### src/rtl/ifu_prefetch_queue.sv
// ifu_prefetch_queue
// Instruction-fetch front end. It sits between the IF stage and a 1-cycle-latency instruction SRAM.
// It issues sequential fetches ahead of decode and buffers each returned word, together with its PC,
// in a DEPTH-entry circular queue. Decode drains the queue over a valid/ready handshake.
// A redirect flushes the queue and any in-flight fetch, then restarts fetch at the new target.
//
// Handshake: a head entry moves to decode in any cycle where out_valid & out_ready are both high.
// out_valid does not depend on out_ready. out_pc and out_inst hold steady while out_valid is high
// and out_ready is low.
//
// Ports
//   clk, reset       clock; asynchronous active-high reset
//   inst_sram_*      SRAM fetch port. en/addr are the request; rdata returns one cycle later.
//                    wen and wdata are tied to zero.
//   redirect_valid/pc  flush and refetch from pc. pc bits [1:0] are ignored.
//   out_valid/ready/pc/inst  head-of-queue handshake toward decode
//   fill_level       number of occupied queue entries
module ifu_prefetch_queue #(
  parameter int DATA_W = 32,
  parameter int ADDR_W = 32,
  parameter int DEPTH  = 4,
  parameter logic [ADDR_W-1:0] RESET_PC = 'hBFC00000
) (
  input  logic                       clk,
  input  logic                       reset,
  output logic                       inst_sram_en,
  output logic [3:0]                 inst_sram_wen,
  output logic [ADDR_W-1:0]          inst_sram_addr,
  output logic [DATA_W-1:0]          inst_sram_wdata,
  input  logic [DATA_W-1:0]          inst_sram_rdata,
  input  logic                       redirect_valid,
  input  logic [ADDR_W-1:0]          redirect_pc,
  output logic                       out_valid,
  input  logic                       out_ready,
  output logic [ADDR_W-1:0]          out_pc,
  output logic [DATA_W-1:0]          out_inst,
  output logic [$clog2(DEPTH):0]     fill_level
);

  localparam int PW = $clog2(DEPTH);
  localparam int CW = PW + 1;
  localparam logic [CW:0] DEPTH_C = (CW+1)'(DEPTH);

  logic [ADDR_W-1:0] fetch_pc_q, fetch_pc_d;
  logic              inflight_q, inflight_d;
  logic [ADDR_W-1:0] inflight_pc_q, inflight_pc_d;
  logic [PW-1:0]     rd_ptr_q, rd_ptr_d;
  logic [PW-1:0]     wr_ptr_q, wr_ptr_d;
  logic [CW-1:0]     count_q, count_d;

  logic [ADDR_W-1:0] mem_pc   [DEPTH];
  logic [DATA_W-1:0] mem_inst [DEPTH];

  logic              pop;
  logic              wr_en;
  logic              issue;
  logic [CW:0]       occ;
  logic [ADDR_W-1:0] redirect_addr;
  logic [ADDR_W-1:0] issue_addr;

  assign redirect_addr = {redirect_pc[ADDR_W-1:2], 2'b00};

  // Count is zero during reset, so out_valid is low then as well.
  assign out_valid = (count_q != '0) && !redirect_valid;
  assign pop       = out_valid && out_ready;

  // Entries that are occupied or already promised to the in-flight word after this cycle's pop.
  // Issuing only below DEPTH reserves a slot for every returning word.
  assign occ   = {1'b0, count_q} + {{CW{1'b0}}, inflight_q} - {{CW{1'b0}}, pop};
  assign issue = !reset && (redirect_valid || (occ < DEPTH_C));

  // The response to the previous request is written unless a redirect discards it.
  assign wr_en = inflight_q && !redirect_valid;

  assign issue_addr      = redirect_valid ? redirect_addr : fetch_pc_q;
  assign inst_sram_en    = issue;
  assign inst_sram_addr  = issue_addr;
  assign inst_sram_wen   = 4'b0000;
  assign inst_sram_wdata = '0;

  assign out_pc     = mem_pc[rd_ptr_q];
  assign out_inst   = mem_inst[rd_ptr_q];
  assign fill_level = count_q;

  always_comb begin
    fetch_pc_d    = fetch_pc_q;
    inflight_d    = issue;
    inflight_pc_d = inflight_pc_q;
    rd_ptr_d      = rd_ptr_q;
    wr_ptr_d      = wr_ptr_q;
    count_d       = count_q;
    if (issue) begin
      fetch_pc_d    = issue_addr + ADDR_W'(4);
      inflight_pc_d = issue_addr;
    end
    if (redirect_valid) begin
      // Drop every buffered entry by moving the read pointer up to the write pointer.
      rd_ptr_d = wr_ptr_q;
      count_d  = '0;
    end else begin
      if (pop)   rd_ptr_d = rd_ptr_q + PW'(1);
      if (wr_en) wr_ptr_d = wr_ptr_q + PW'(1);
      count_d = count_q + CW'(wr_en) - CW'(pop);
    end
  end

  always_ff @(posedge clk or posedge reset) begin
    if (reset) begin
      fetch_pc_q    <= RESET_PC;
      inflight_q    <= 1'b0;
      inflight_pc_q <= '0;
      rd_ptr_q      <= '0;
      wr_ptr_q      <= '0;
      count_q       <= '0;
    end else begin
      fetch_pc_q    <= fetch_pc_d;
      inflight_q    <= inflight_d;
      inflight_pc_q <= inflight_pc_d;
      rd_ptr_q      <= rd_ptr_d;
      wr_ptr_q      <= wr_ptr_d;
      count_q       <= count_d;
    end
  end

  // The queue storage needs no reset. Count and the pointers decide which entries are meaningful.
  always_ff @(posedge clk) begin
    if (wr_en && !reset) begin
      mem_pc[wr_ptr_q]   <= inflight_pc_q;
      mem_inst[wr_ptr_q] <= inst_sram_rdata;
    end
  end

endmodule
### config.mk
export PLATFORM = ihp-sg13g2
export DESIGN_NAME = ifu_prefetch_queue
export DESIGN_NICKNAME = d
export VERILOG_FILES = /design/src/rtl/ifu_prefetch_queue.sv
export SDC_FILE = /design/constraint.sdc
export NUM_CORES = 1
export LEC_CHECK = 0
export BUFFER_PORTS_ARGS = -buffer_cell sg13g2_buf_4
export CELL_PAD_IN_SITES_DETAIL_PLACEMENT = 1
export CELL_PAD_IN_SITES_GLOBAL_PLACEMENT = 1
export CORE_ASPECT_RATIO = 1.75
export CORE_UTILIZATION = 45
export DETAILED_ROUTE_END_ITERATION = 12
export PLACE_DENSITY = 0.86
export SKIP_CTS_REPAIR_TIMING = 1
export SKIP_LAST_GASP = 1
export SLEW_MARGIN = 20
export SYNTH_ARGS = -nofsm -noshare
export SYNTH_HDL_FRONTEND = slang
export SYNTH_SLANG_ARGS = --single-unit
### constraint.sdc
create_clock -name clk -period 1.7 [get_ports clk]
set_input_delay 0.085 -clock clk [delete_from_list [all_inputs] [get_ports clk]]
set_output_delay 0.085 -clock clk [all_outputs]
set_load 0.05 [all_outputs]
== Word-level counts from Yosys, hierarchy flattened ==
Memories as Yosys holds them, arrays and structs flattened.
Cells that the tools add are included.
Word-level totals
  bits in registers: 72
  bits in writable memories: 256
  input port bits: 68
  output and inout port bits: 137
  word-level logic and storage cells: 34
  memories: 2
Cells by class
  add/subtract/negate cells: 7
  magnitude comparators: 1
  muxes and demuxes: 6
  bitwise gates (word level): 1
  reduce and logical (&&, ||, !) cells: 11
Memory list
  mem_inst: words 4, bits a word 32, read ports 1, clocked after Yosys merged registers in 0, write ports 1, RTL line 52  | logic [DATA_W-1:0] mem_inst [DEPTH];
  mem_pc: words 4, bits a word 32, read ports 1, clocked after Yosys merged registers in 0, write ports 1, RTL line 51  | logic [ADDR_W-1:0] mem_pc [DEPTH];
Operators with widths (count)
  32-bit by 3-bit adder with 32-bit output, second input constant: 1
  32-bit two-way mux: 1
  1-bit logical AND: 5
  2-bit by 1-bit adder with 2-bit output, second input constant: 2
  3-bit by 1-bit adder with 4-bit output: 1
  4-bit by 3-bit < comparator with 1-bit output, second input constant: 1
  2-bit two-way mux: 2
  4-bit by 1-bit subtractor with 4-bit output: 1
  3-bit by 1-bit adder with 3-bit output: 1
  3-bit two-way mux: 1
  3-bit nonzero test: 1
  3-bit by 1-bit subtractor with 3-bit output: 1
  1-bit zero test: 2
  1-bit two-way mux: 2
  2-bit AND reduction: 1
  2-bit nonzero test: 1
  1-bit logical OR: 1
  1-bit inverter: 1

== Longest topological paths before layout ==
Gate-level depths: netlist of the first run.
  depth in word-level cells: 7
  mapped depth: 11
  mapped depth without buffers: 7

== Worst setup path after synthesis of the first run ==
Ideal clock, no wire load.
  kind: input -> register
  start point: in reset
  end point: reg inflight_q
  library setup time: 0.179 ns
  data arrival time: 1.835 ns
  required time: 1.521 ns
  slack: -0.314 ns
  stages on the path: 6
  path buffers: 3
  cells stage by stage: inv_1 > o21ai_1 > buf_2 > buf_2 > buf_2 > inv_1
On the way
  longest elaborated chain between the ends: 2
Ends and longest elaborated chain
  from (decl): RTL line 25  | input logic reset,
  1-bit zero test: RTL line 70  | assign issue = !reset && (redirect_valid || (occ < DEPTH_C));
  1-bit logical AND: RTL line 70
  net inst_sram_en: RTL line 26  | output logic inst_sram_en,
  to (signal assigned): RTL line 117  | inflight_q <= inflight_d;
  to (decl): RTL line 45  | logic inflight_q, inflight_d;
The timed path passes the listed nets, and every way through them passes these cells.
A chain may end at the register's enable or synchronous reset.

== Worst setup path in the final report of the first run ==
  start point: reg count_q[0], in the netlist fill_level[0]
  end point: reg inflight_pc_q[11]
On the way
  longest elaborated chain between the ends: 7
  elaborated cells between the ends (all ways): 8
  classes of those cells: add/sub: 2; order compare: 1; reduce/logical: 5
Ends and longest elaborated chain
  from (decl): RTL line 49  | logic [CW-1:0] count_q, count_d;
  from (signal assigned): RTL line 121  | count_q <= count_d;
  branches (longest 3 deep; another with 3-bit by 1-bit adder with 4-bit output)
  4-bit by 1-bit subtractor with 4-bit output *: RTL line 69  | assign occ = {1'b0, count_q} + {{CW{1'b0}}, inflight_q} - {{CW{1'b0}}, pop};
  4-bit by 3-bit < comparator with 1-bit output *: RTL line 70
  1-bit logical OR *: RTL line 70
  1-bit logical AND *: RTL line 70
  to (signal assigned): RTL line 118  | inflight_pc_q <= inflight_pc_d;
  to (decl): RTL line 46  | logic [ADDR_W-1:0] inflight_pc_q, inflight_pc_d;
Mark *: on every way between the ends.

==> flow_metrics.py, run 1 <==
metrics = {
    "clocking": {
        "htreeDepth": 3,
        "clk_latency_ns": 0.28,
        "clk_pin_slew_ns": 0.03,
        "numCtsBuffers": 50,
        "cts_buffer_depth": 3,
        "cts_tree": "built",
        "numClockSinks": 326,
        "clk_root_buffer_cell": "buf_16",
    },
    "synthesis": {
        "yosysSeqAreaShare_pct": 58.3,
        "avgSynthCellArea_sq_um": 26.0,
        "synthCells": 1053,
        "yosys_warnings": 1,
        "netlist-cell-type-count": 33,
        "synthesis.area_sq_um": 27400,
        "synthFlopType": "dfrbpq_1",
        "synth-seq-cells": 326,
    },
    "global_route": {
        "track_usage_pct": 8.54,
        "grt-ovfl-total": 0,
        "grt_pass1_vias": 10500,
        "grt_pass1_wl_mm": 79.2,
        "antenna_found_initial": 0,
        "grt_max_degree": 9,
    },
    "place": {
        "post-place-ws_ns": 0.133,
        "gp_congestion": 0.550,
        "dp_cells": 1536,
        "io_buffers": 166,
        "placed_cell_area_sq_um": 32100,
        "dpl.hpwl_mm": 39.6,
    },
    "drt": {
        "wirelength_metal2_mm": 31.4,
        "drt_iter0_markers": 383,
        "wl_per_cell_um": 33.0,
        "drt_first_pass_iters": 4,
        "wl_metal4_um": 418,
        "wirelength_mm": 53.7,
        "vias_per_cell": 5.86,
        "drt.antenna.violating_nets": 0,
        "drcViolationCount": 0,
        "dr_total_vias": 9536,
        "route.metal3.wl_mm": 21.8,
    },
    "final_layout": {
        "final_common_cell": "dfrbpq_1",
        "antenna-diode-count": 0,
        "fin_cells": 1627,
        "fillerInstances": 3357,
        "final_cell_mix": "dfrbpq_1 (324), mux2_1 (297), tiehi (256)",
        "area_delta_synth_final_pct": 28.6,
        "design_area_sq_um": 35200,
        "drive_above_1_share_pct": 18.3,
        "multi_input_area_sq_um": 10200,
        "layout.nets": 1689,
        "ff_latch_area_sq_um": 16000,
    },
    "setup_path": {
        "reg2reg_to": "inflight_pc_q[11]$_DFFE_PP0P_",
        "crit_path_max_incr_delay_ns": 0.22,
        "cp_top_family": "buffers and inverters",
        "path_max_fanout": 8,
        "critical_path_cell_count": 9,
        "reg2reg_from": "fill_level[0]$_DFF_PP0_",
        "cp_slowest_cell": "dfrbpq_2",
        "worstSetupEndpoint": "inflight_pc_q[11]$_DFFE_PP0P_",
        "startpoint_type": "flop",
        "cp_data_arrival_time_ns": 1.74,
        "r2r_slack_ns": 0.11,
        "cp_common_cell": "buf_2",
        "cp-startpoint": "fill_level[0]$_DFF_PP0_",
        "crit_required_ns": 1.85,
        "path_cells": "nand2_1 -> nor2_1 -> a22oi_1 -> o21ai_1 -> buf_8 -> buf_2 -> buf_2 -> buf_2 -> mux2_1",
        "r2r_cells": 9,
        "critPathBufInv": 4,
        "worstSetupPathType": "flop to flop",
        "critPathCaptureType": "flop",
    },
    "die": {
        "io_pins": 205,
        "die_area_sq_um": 80000,
        "taps": 0,
        "die_x_um": 221,
        "row_count": 85,
        "start_util_pct": 45.9,
        "die_h_um": 361,
        "fp.coreArea_sq_um": 59700,
    },
    "sta": {
        "setup_viol": 0,
        "period_needed_ns": 1.59,
        "grt_setup_unrepaired": "true",
        "fin_crit_sh_pct": 93.4,
        "layout_setup_ws_ns": 0.111,
        "drv_fanout": 0,
        "hold_viol_final": 0,
        "clock.fmax_ghz": 0.629,
        "fin_skew_ns": 0.00620,
        "drv_slew": 0,
        "worst_pin_slew_ns": 0.344,
        "slew_headroom_pct": 86.3,
    },
    "power_and_ir_drop": {
        "power.density_nw_per_um2": 917,
        "vdd_drop_max_mv": 9.93,
        "leakage_nw": 1680,
    },
    "outcome": {
        "status": "complete, no violations",
    },
    "min_path": {
        "hold_class": "input port to asynchronous set/reset pin",
    },
    "flow_run": {
        "maxCapViolCount": 0,
    },
}
[per-layer routing]
metal	global-route usage, %	up-vias	part of all wire, %
Metal3	12.5	81	41
Metal4	0.0532	0	0.78
Metal1	-	4958	-
Metal5	0	-	0
Metal2	22.4	4497	59
[synthesized netlist by cell type, drive strengths merged, types with 8 or more instances]
cell type,number,area share (%)
dfrbpq,326,58
mux2,297,20
buf,113,4.2
nand2,67,1.8
mux4,64,8.9
o21ai,47,1.6
xnor2,19,1.0
inv,15,0.30
nand3,11,0.36
xor2,11,0.58
nor2,10,0.27
nor4,10,0.64
a21oi,8,0.27
nand2b,8,0.28
[how the worst min path moves through the flow]
stage | from | end | slack (ns)
after floorplan | inst_sram_rdata[0] | mem_inst[0][0]$_DFFE_PP_ | 0.21
after global placement | fetch_pc_q[29]$_DFFE_PP1P_ | fetch_pc_q[29]$_DFFE_PP1P_ | 0.28
after detailed placement | fetch_pc_q[6]$_DFFE_PP0P_ | fetch_pc_q[6]$_DFFE_PP0P_ | 0.28
after CTS | inst_sram_rdata[5] | mem_inst[2][5]$_DFFE_PP_ | -0.03
after global routing | reset | inflight_pc_q[22]$_DFFE_PP0P_ | 0.06
final | reset | inflight_pc_q[22]$_DFFE_PP0P_ | 0.09
[report_power, final]
part           switching [W]  internal, W  total, W
logic                0.00461      0.00470   0.00931
clock network        0.00234      0.00487   0.00722
registers            0.00123       0.0146    0.0158
[flip-flops by register name, indices dropped and copies added, names as in the netlist]
signal         flops
mem_inst         128
mem_pc           128
inflight_pc_q     32
fetch_pc_q        30
fill_level         3
rd_ptr_q           2
wr_ptr_q           2
inflight_q         1
[final cells by class]
type	count	share of cell area, %
timing repair buffer	339	12.2
sequential	326	45.3
clock buffer	57	7.34
clock inverter	1	0.0206
inverter	15	0.237
multi-input combinational	597	28.9
tie	292	6.02
[cells by family after synthesis]
logic type / after synthesis / synth area share, %
AO/OA/AOI/OAI: 64 / 2.21
XOR/XNOR: 30 / 1.59
buffers and inverters: 128 / 4.48
flip-flops: 326 / 58.3
multiplexers: 361 / 28.6
other: 2 / 0.0530
AND/OR/NAND/NOR: 142 / 4.76
[metrics by stage]
step	power, W	TNS (ns)	hold slack [ns]	util (%)
floorplan	0.0219	0	0.214	-
global placement	0.0248	0	0.277	53.8
detailed placement	0.0251	0	0.283	53.8
CTS	0.0324	0	-0.0316	58.1
global route	0.0335	-0.0435	0.0610	59.0
finish	0.0323	0	0.0920	59.0
Power figures use the tool's default switching activity.
==> inputs of run 2 (changes only) <==
CORE_UTILIZATION = 49   (was 45)
PLACE_DENSITY = 0.88   (was 0.86)
clock period = 1.8 ns   (was 1.7 ns; I/O delays follow)
==> flow_metrics.py, run 2 (same netlist as run 1, synthesis figures left out) <==
metrics = {
    "die": {
        "die_area_sq_um": 74300,
        "io_pins": 205,
        "die_h_um": 348,
        "taps": 0,
        "fp.coreArea_sq_um": 55200,
        "start_util_pct": 49.6,
        "die_x_um": 214,
        "row_count": 82,
    },
    "setup_path": {
        "r2r_cells": 5,
        "critPathCaptureType": "flop",
        "reg2reg_from": "inflight_q$_DFF_PP0_",
        "reg2reg_to": "mem_inst[1][9]$_DFFE_PP_",
        "cp_data_arrival_time_ns": 1.74,
        "worstSetupPathType": "flop to flop",
        "path_max_fanout": 8,
        "r2r_slack_ns": 0.20,
        "crit_required_ns": 1.95,
        "startpoint_type": "flop",
    },
    "min_path": {
        "hold_class": "input port to asynchronous set/reset pin",
    },
    "drt": {
        "wl_per_cell_um": 34.4,
        "drt_first_pass_iters": 4,
        "drt.antenna.violating_nets": 0,
        "drt_iter0_markers": 407,
        "wirelength_mm": 55.8,
        "drcViolationCount": 0,
        "vias_per_cell": 5.91,
        "dr_total_vias": 9594,
    },
    "flow_run": {
        "maxCapViolCount": 0,
    },
    "global_route": {
        "grt-ovfl-total": 0,
        "grt_pass1_vias": 10500,
        "track_usage_pct": 9.64,
        "grt_max_degree": 9,
        "antenna_found_initial": 0,
        "grt_pass1_wl_mm": 82.3,
    },
    "place": {
        "gp_congestion": 0.549,
        "dpl.hpwl_mm": 39.5,
        "io_buffers": 166,
    },
    "sta": {
        "fin_skew_ns": 0.00747,
        "worst_pin_slew_ns": 0.361,
        "hold_viol_final": 0,
        "tns_ns": 0,
        "holdWs_ns": 0.112,
        "fin_crit_sh_pct": 88.7,
        "grt_setup_unrepaired": "false",
        "setup_viol": 0,
        "drv_fanout": 0,
        "clock.fmax_ghz": 0.626,
        "drv_slew": 0,
        "period_needed_ns": 1.60,
        "slew_headroom_pct": 85.6,
    },
    "clocking": {
        "numClockSinks": 326,
        "numCtsBuffers": 50,
        "clk_root_buffer_cell": "buf_16",
        "cts_buffer_depth": 3,
        "htreeDepth": 3,
        "clk_latency_ns": 0.28,
        "cts_tree": "built",
        "clk_pin_slew_ns": 0.03,
    },
    "final_layout": {
        "layout.nets": 1684,
        "biggestRegsByFlops": "mem_inst: 128 flops, mem_pc: 128 flops, inflight_pc_q: 32 flops",
        "final_common_cell": "dfrbpq_1",
        "final_cell_mix": "dfrbpq_1 (326), mux2_1 (297), tiehi (256)",
        "area_delta_synth_final_pct": 28.4,
        "drive_above_1_share_pct": 17.8,
        "fillerInstances": 2933,
        "antenna-diode-count": 0,
    },
    "outcome": {
        "status": "complete, no violations",
    },
    "power_and_ir_drop": {
        "power.density_nw_per_um2": 873,
        "leakage_nw": 1410,
        "vdd_drop_max_mv": 7.60,
    },
}
==> run 2: stage by stage <==
stage | cell area, sq um | utilization [%] | setup slack (ns) | total power (W) | cells
finish | 35200 | 63.7 | 0.203 | 0.0307 | 1622
global route | 35200 | 63.7 | 0.0369 | 0.0317 | 1622
CTS | 34600 | 62.7 | 0.164 | 0.0307 | 1590
detailed placement | 32000 | 58.0 | 0.0746 | 0.0238 | 1532
global placement | 32000 | 58.0 | 0.195 | 0.0235 | 1532
floorplan | 29500 | - | 0.270 | 0.0207 | 1343
==> run 2: cell type report <==
| cell class | instances | area, sq um | area share [%] |
|---|---|---|---|
| Clock buffer | 57 | 2590 | 7.35 |
| Sequential cell | 326 | 16000 | 45.4 |
| Tie cell | 292 | 2120 | 6.03 |
| Inverter | 15 | 83.5 | 0.237 |
| Multi-Input combinational cell | 597 | 10200 | 28.9 |
| Timing Repair Buffer | 334 | 4210 | 12.0 |
| Clock inverter | 1 | 7.26 | 0.0206 |
==> run 2: report_power, final <==
group / switching, W / internal (W)
registers: 0.00121 / 0.0137
logic: 0.00444 / 0.00445
clock network: 0.00223 / 0.00460
==> run 2: how the worst max path moves through the flow <==
stage	slack (ns)	to	startpoint
global placement	0.19	mem_inst[1][16]$_DFFE_PP_	redirect_valid
detailed placement	0.07	mem_inst[1][19]$_DFFE_PP_	redirect_valid
CTS	0.16	mem_inst[1][19]$_DFFE_PP_	inflight_q$_DFF_PP0_
finish	0.20	mem_inst[1][9]$_DFFE_PP_	inflight_q$_DFF_PP0_
global route	0.04	inst_sram_en	fill_level[0]$_DFF_PP0_
floorplan	0.27	fill_level[1]$_DFF_PP0_	fill_level[0]$_DFF_PP0_
==> run 2: worst max-delay path: stages, from the launching register on <==
cell and delay, ns:
dfrbpq_1 0.27, nand3b_1 0.21, nor3_1 0.23, buf_1 0.30, buf_1 0.24, mux2_1 0.23
==> run 2: layer usage <==
metal | global-route usage (%) | wire (um)
Metal5 | 0 | 0
Metal4 | 0.243 | 786
Metal3 | 13.6 | 22400
Metal2 | 25.9 | 32700
==> inputs of run 3 (changes only) <==
CORE_UTILIZATION = 40   (was 49)
PLACE_DENSITY = 0.75   (was 0.88)
==> flow_metrics.py, run 3 (same netlist as run 1, synthesis figures left out) <==
metrics = {
    "outcome": {
        "status": "complete, no violations",
    },
    "setup_path": {
        "reg2reg_from": "inflight_q$_DFF_PP0_",
        "cp_data_arrival_time_ns": 1.55,
        "startpoint_type": "flop",
        "path_max_fanout": 8,
        "critPathCaptureType": "output port",
        "crit_required_ns": 1.71,
        "worstSetupPathType": "flop to output port",
        "cp-startpoint": "fill_level[0]$_DFF_PP0_",
    },
    "final_layout": {
        "biggestRegsByFlops": "mem_inst: 128 flops, mem_pc: 128 flops, inflight_pc_q: 32 flops",
        "design_area_sq_um": 35000,
        "antenna-diode-count": 0,
        "final_common_cell": "dfrbpq_1",
        "area_delta_synth_final_pct": 27.9,
        "layout.nets": 1686,
        "drive_above_1_share_pct": 16.9,
        "final_cell_mix": "dfrbpq_1 (325), mux2_1 (297), tiehi (256)",
        "postLayoutCoreUtil_pct": 51.6,
        "fin_cells": 1624,
    },
    "sta": {
        "period_needed_ns": 1.64,
        "fin_skew_ns": 0.00571,
        "worst_pin_slew_ns": 0.426,
        "clock.fmax_ghz": 0.610,
        "holdWs_ns": 0.109,
        "grt_setup_unrepaired": "false",
        "tns_ns": 0,
        "drv_slew": 0,
        "setup_viol": 0,
        "slew_headroom_pct": 83.0,
        "hold_viol_final": 0,
        "fin_crit_sh_pct": 91.1,
        "drv_fanout": 0,
    },
    "power_and_ir_drop": {
        "leakage_nw": 2190,
        "pwr-share-comb_pct": 28.6,
        "power.share.sequential_pct": 49.0,
        "p_int_w": 0.0228,
        "swShare_pct": 25.0,
        "p_sw_w": 0.00758,
        "power.density_nw_per_um2": 866,
        "pwr-share-clk_pct": 22.4,
        "vdd_drop_max_mv": 16.5,
    },
    "die": {
        "taps": 0,
        "io_pins": 205,
        "die_h_um": 381,
        "die_x_um": 233,
        "fp.coreArea_sq_um": 67900,
        "start_util_pct": 40.4,
        "die_area_sq_um": 88700,
        "row_count": 91,
    },
    "global_route": {
        "grt-ovfl-total": 0,
        "grt_pass1_wl_mm": 79.2,
        "antenna_found_initial": 0,
        "track_usage_pct": 7.75,
        "grt_max_degree": 9,
        "grt_pass1_vias": 10500,
    },
    "drt": {
        "wl_per_cell_um": 32.1,
        "drt_first_pass_iters": 4,
        "vias_per_cell": 5.73,
        "drcViolationCount": 0,
        "dr_total_vias": 9302,
        "drt_iter0_markers": 375,
        "wirelength_mm": 52.1,
        "drt.antenna.violating_nets": 0,
    },
    "clocking": {
        "clk_root_buffer_cell": "buf_16",
        "clk_latency_ns": 0.28,
        "clk_pin_slew_ns": 0.03,
        "htreeDepth": 3,
        "numClockSinks": 326,
        "numCtsBuffers": 50,
        "cts_tree": "built",
        "cts_buffer_depth": 3,
    },
    "min_path": {
        "hold_class": "input port to asynchronous set/reset pin",
    },
    "place": {
        "dpl.hpwl_mm": 40.5,
        "io_buffers": 166,
        "placed_cell_area_sq_um": 31900,
        "gp_congestion": 0.570,
        "dp_cells": 1534,
    },
    "flow_run": {
        "maxCapViolCount": 0,
    },
}
[run 3: cell type report]
cell class / instances / area (sq um)
fill: 4045 / 32800
inverter: 15 / 83.5
sequential: 326 / 16000
timing repair buffer: 336 / 4070
clock inverter: 1 / 7.26
multi-input combinational: 597 / 10200
clock buffer: 57 / 2590
tie: 292 / 2120
[run 3: final timing paths]
kind | endpoint | slack [ns] | cells past startpoint
setup / recovery | inst_sram_en | 0.16 | 9
hold / removal | inflight_pc_q[21]$_DFFE_PP0P_ | 0.11 | 2
setup reg to reg | mem_inst[0][26]$_DFFE_PP_ | 0.29 | 5
hold reg to reg | fetch_pc_q[4]$_DFFE_PP0P_ | 0.29 | 2
max in group asynchronous | fetch_pc_q[30]$_DFFE_PP0P_ | 0.96 | 5
min in group clk | inflight_pc_q[23]$_DFFE_PP0P_ | 0.13 | 3
[run 3: power by group through the flow]
stage	combinational (W)	clock, W	sequential (W)
global placement	0.00863	0	0.0148
CTS	0.00880	0.00689	0.0149
floorplan	0.00621	0	0.0145
global route	0.00926	0.00714	0.0151
detailed placement	0.00875	0	0.0150
finish	0.00868	0.00680	0.0148
[run 3: worst max-delay path, stage by stage, from the launching register on]
cell and delay, ns:
dfrbpq_1 0.22, nor2_1 0.11, nand3b_1 0.14, a22oi_1 0.14
o21ai_1 0.12, buf_8 0.11, buf_2 0.11, buf_2 0.12
inv_1 0.06, buf_4 0.13
[run 3: per-stage QoR]
stage | worst slack (ns) | power (W)
after global routing | 0.00666 | 0.0315
after global placement | 0.197 | 0.0235
after floorplan | 0.270 | 0.0207
after detailed placement | 0.0839 | 0.0237
final | 0.160 | 0.0303
after CTS | -0.00290 | 0.0306
[run 3: metal layers]
metal,up-vias,GRT usage (%),wire length (um)
Metal3,58,11.4,21900
Metal2,4282,20.6,29900
Metal5,-,0,0
Metal1,4962,-,-
Metal4,0,0,343
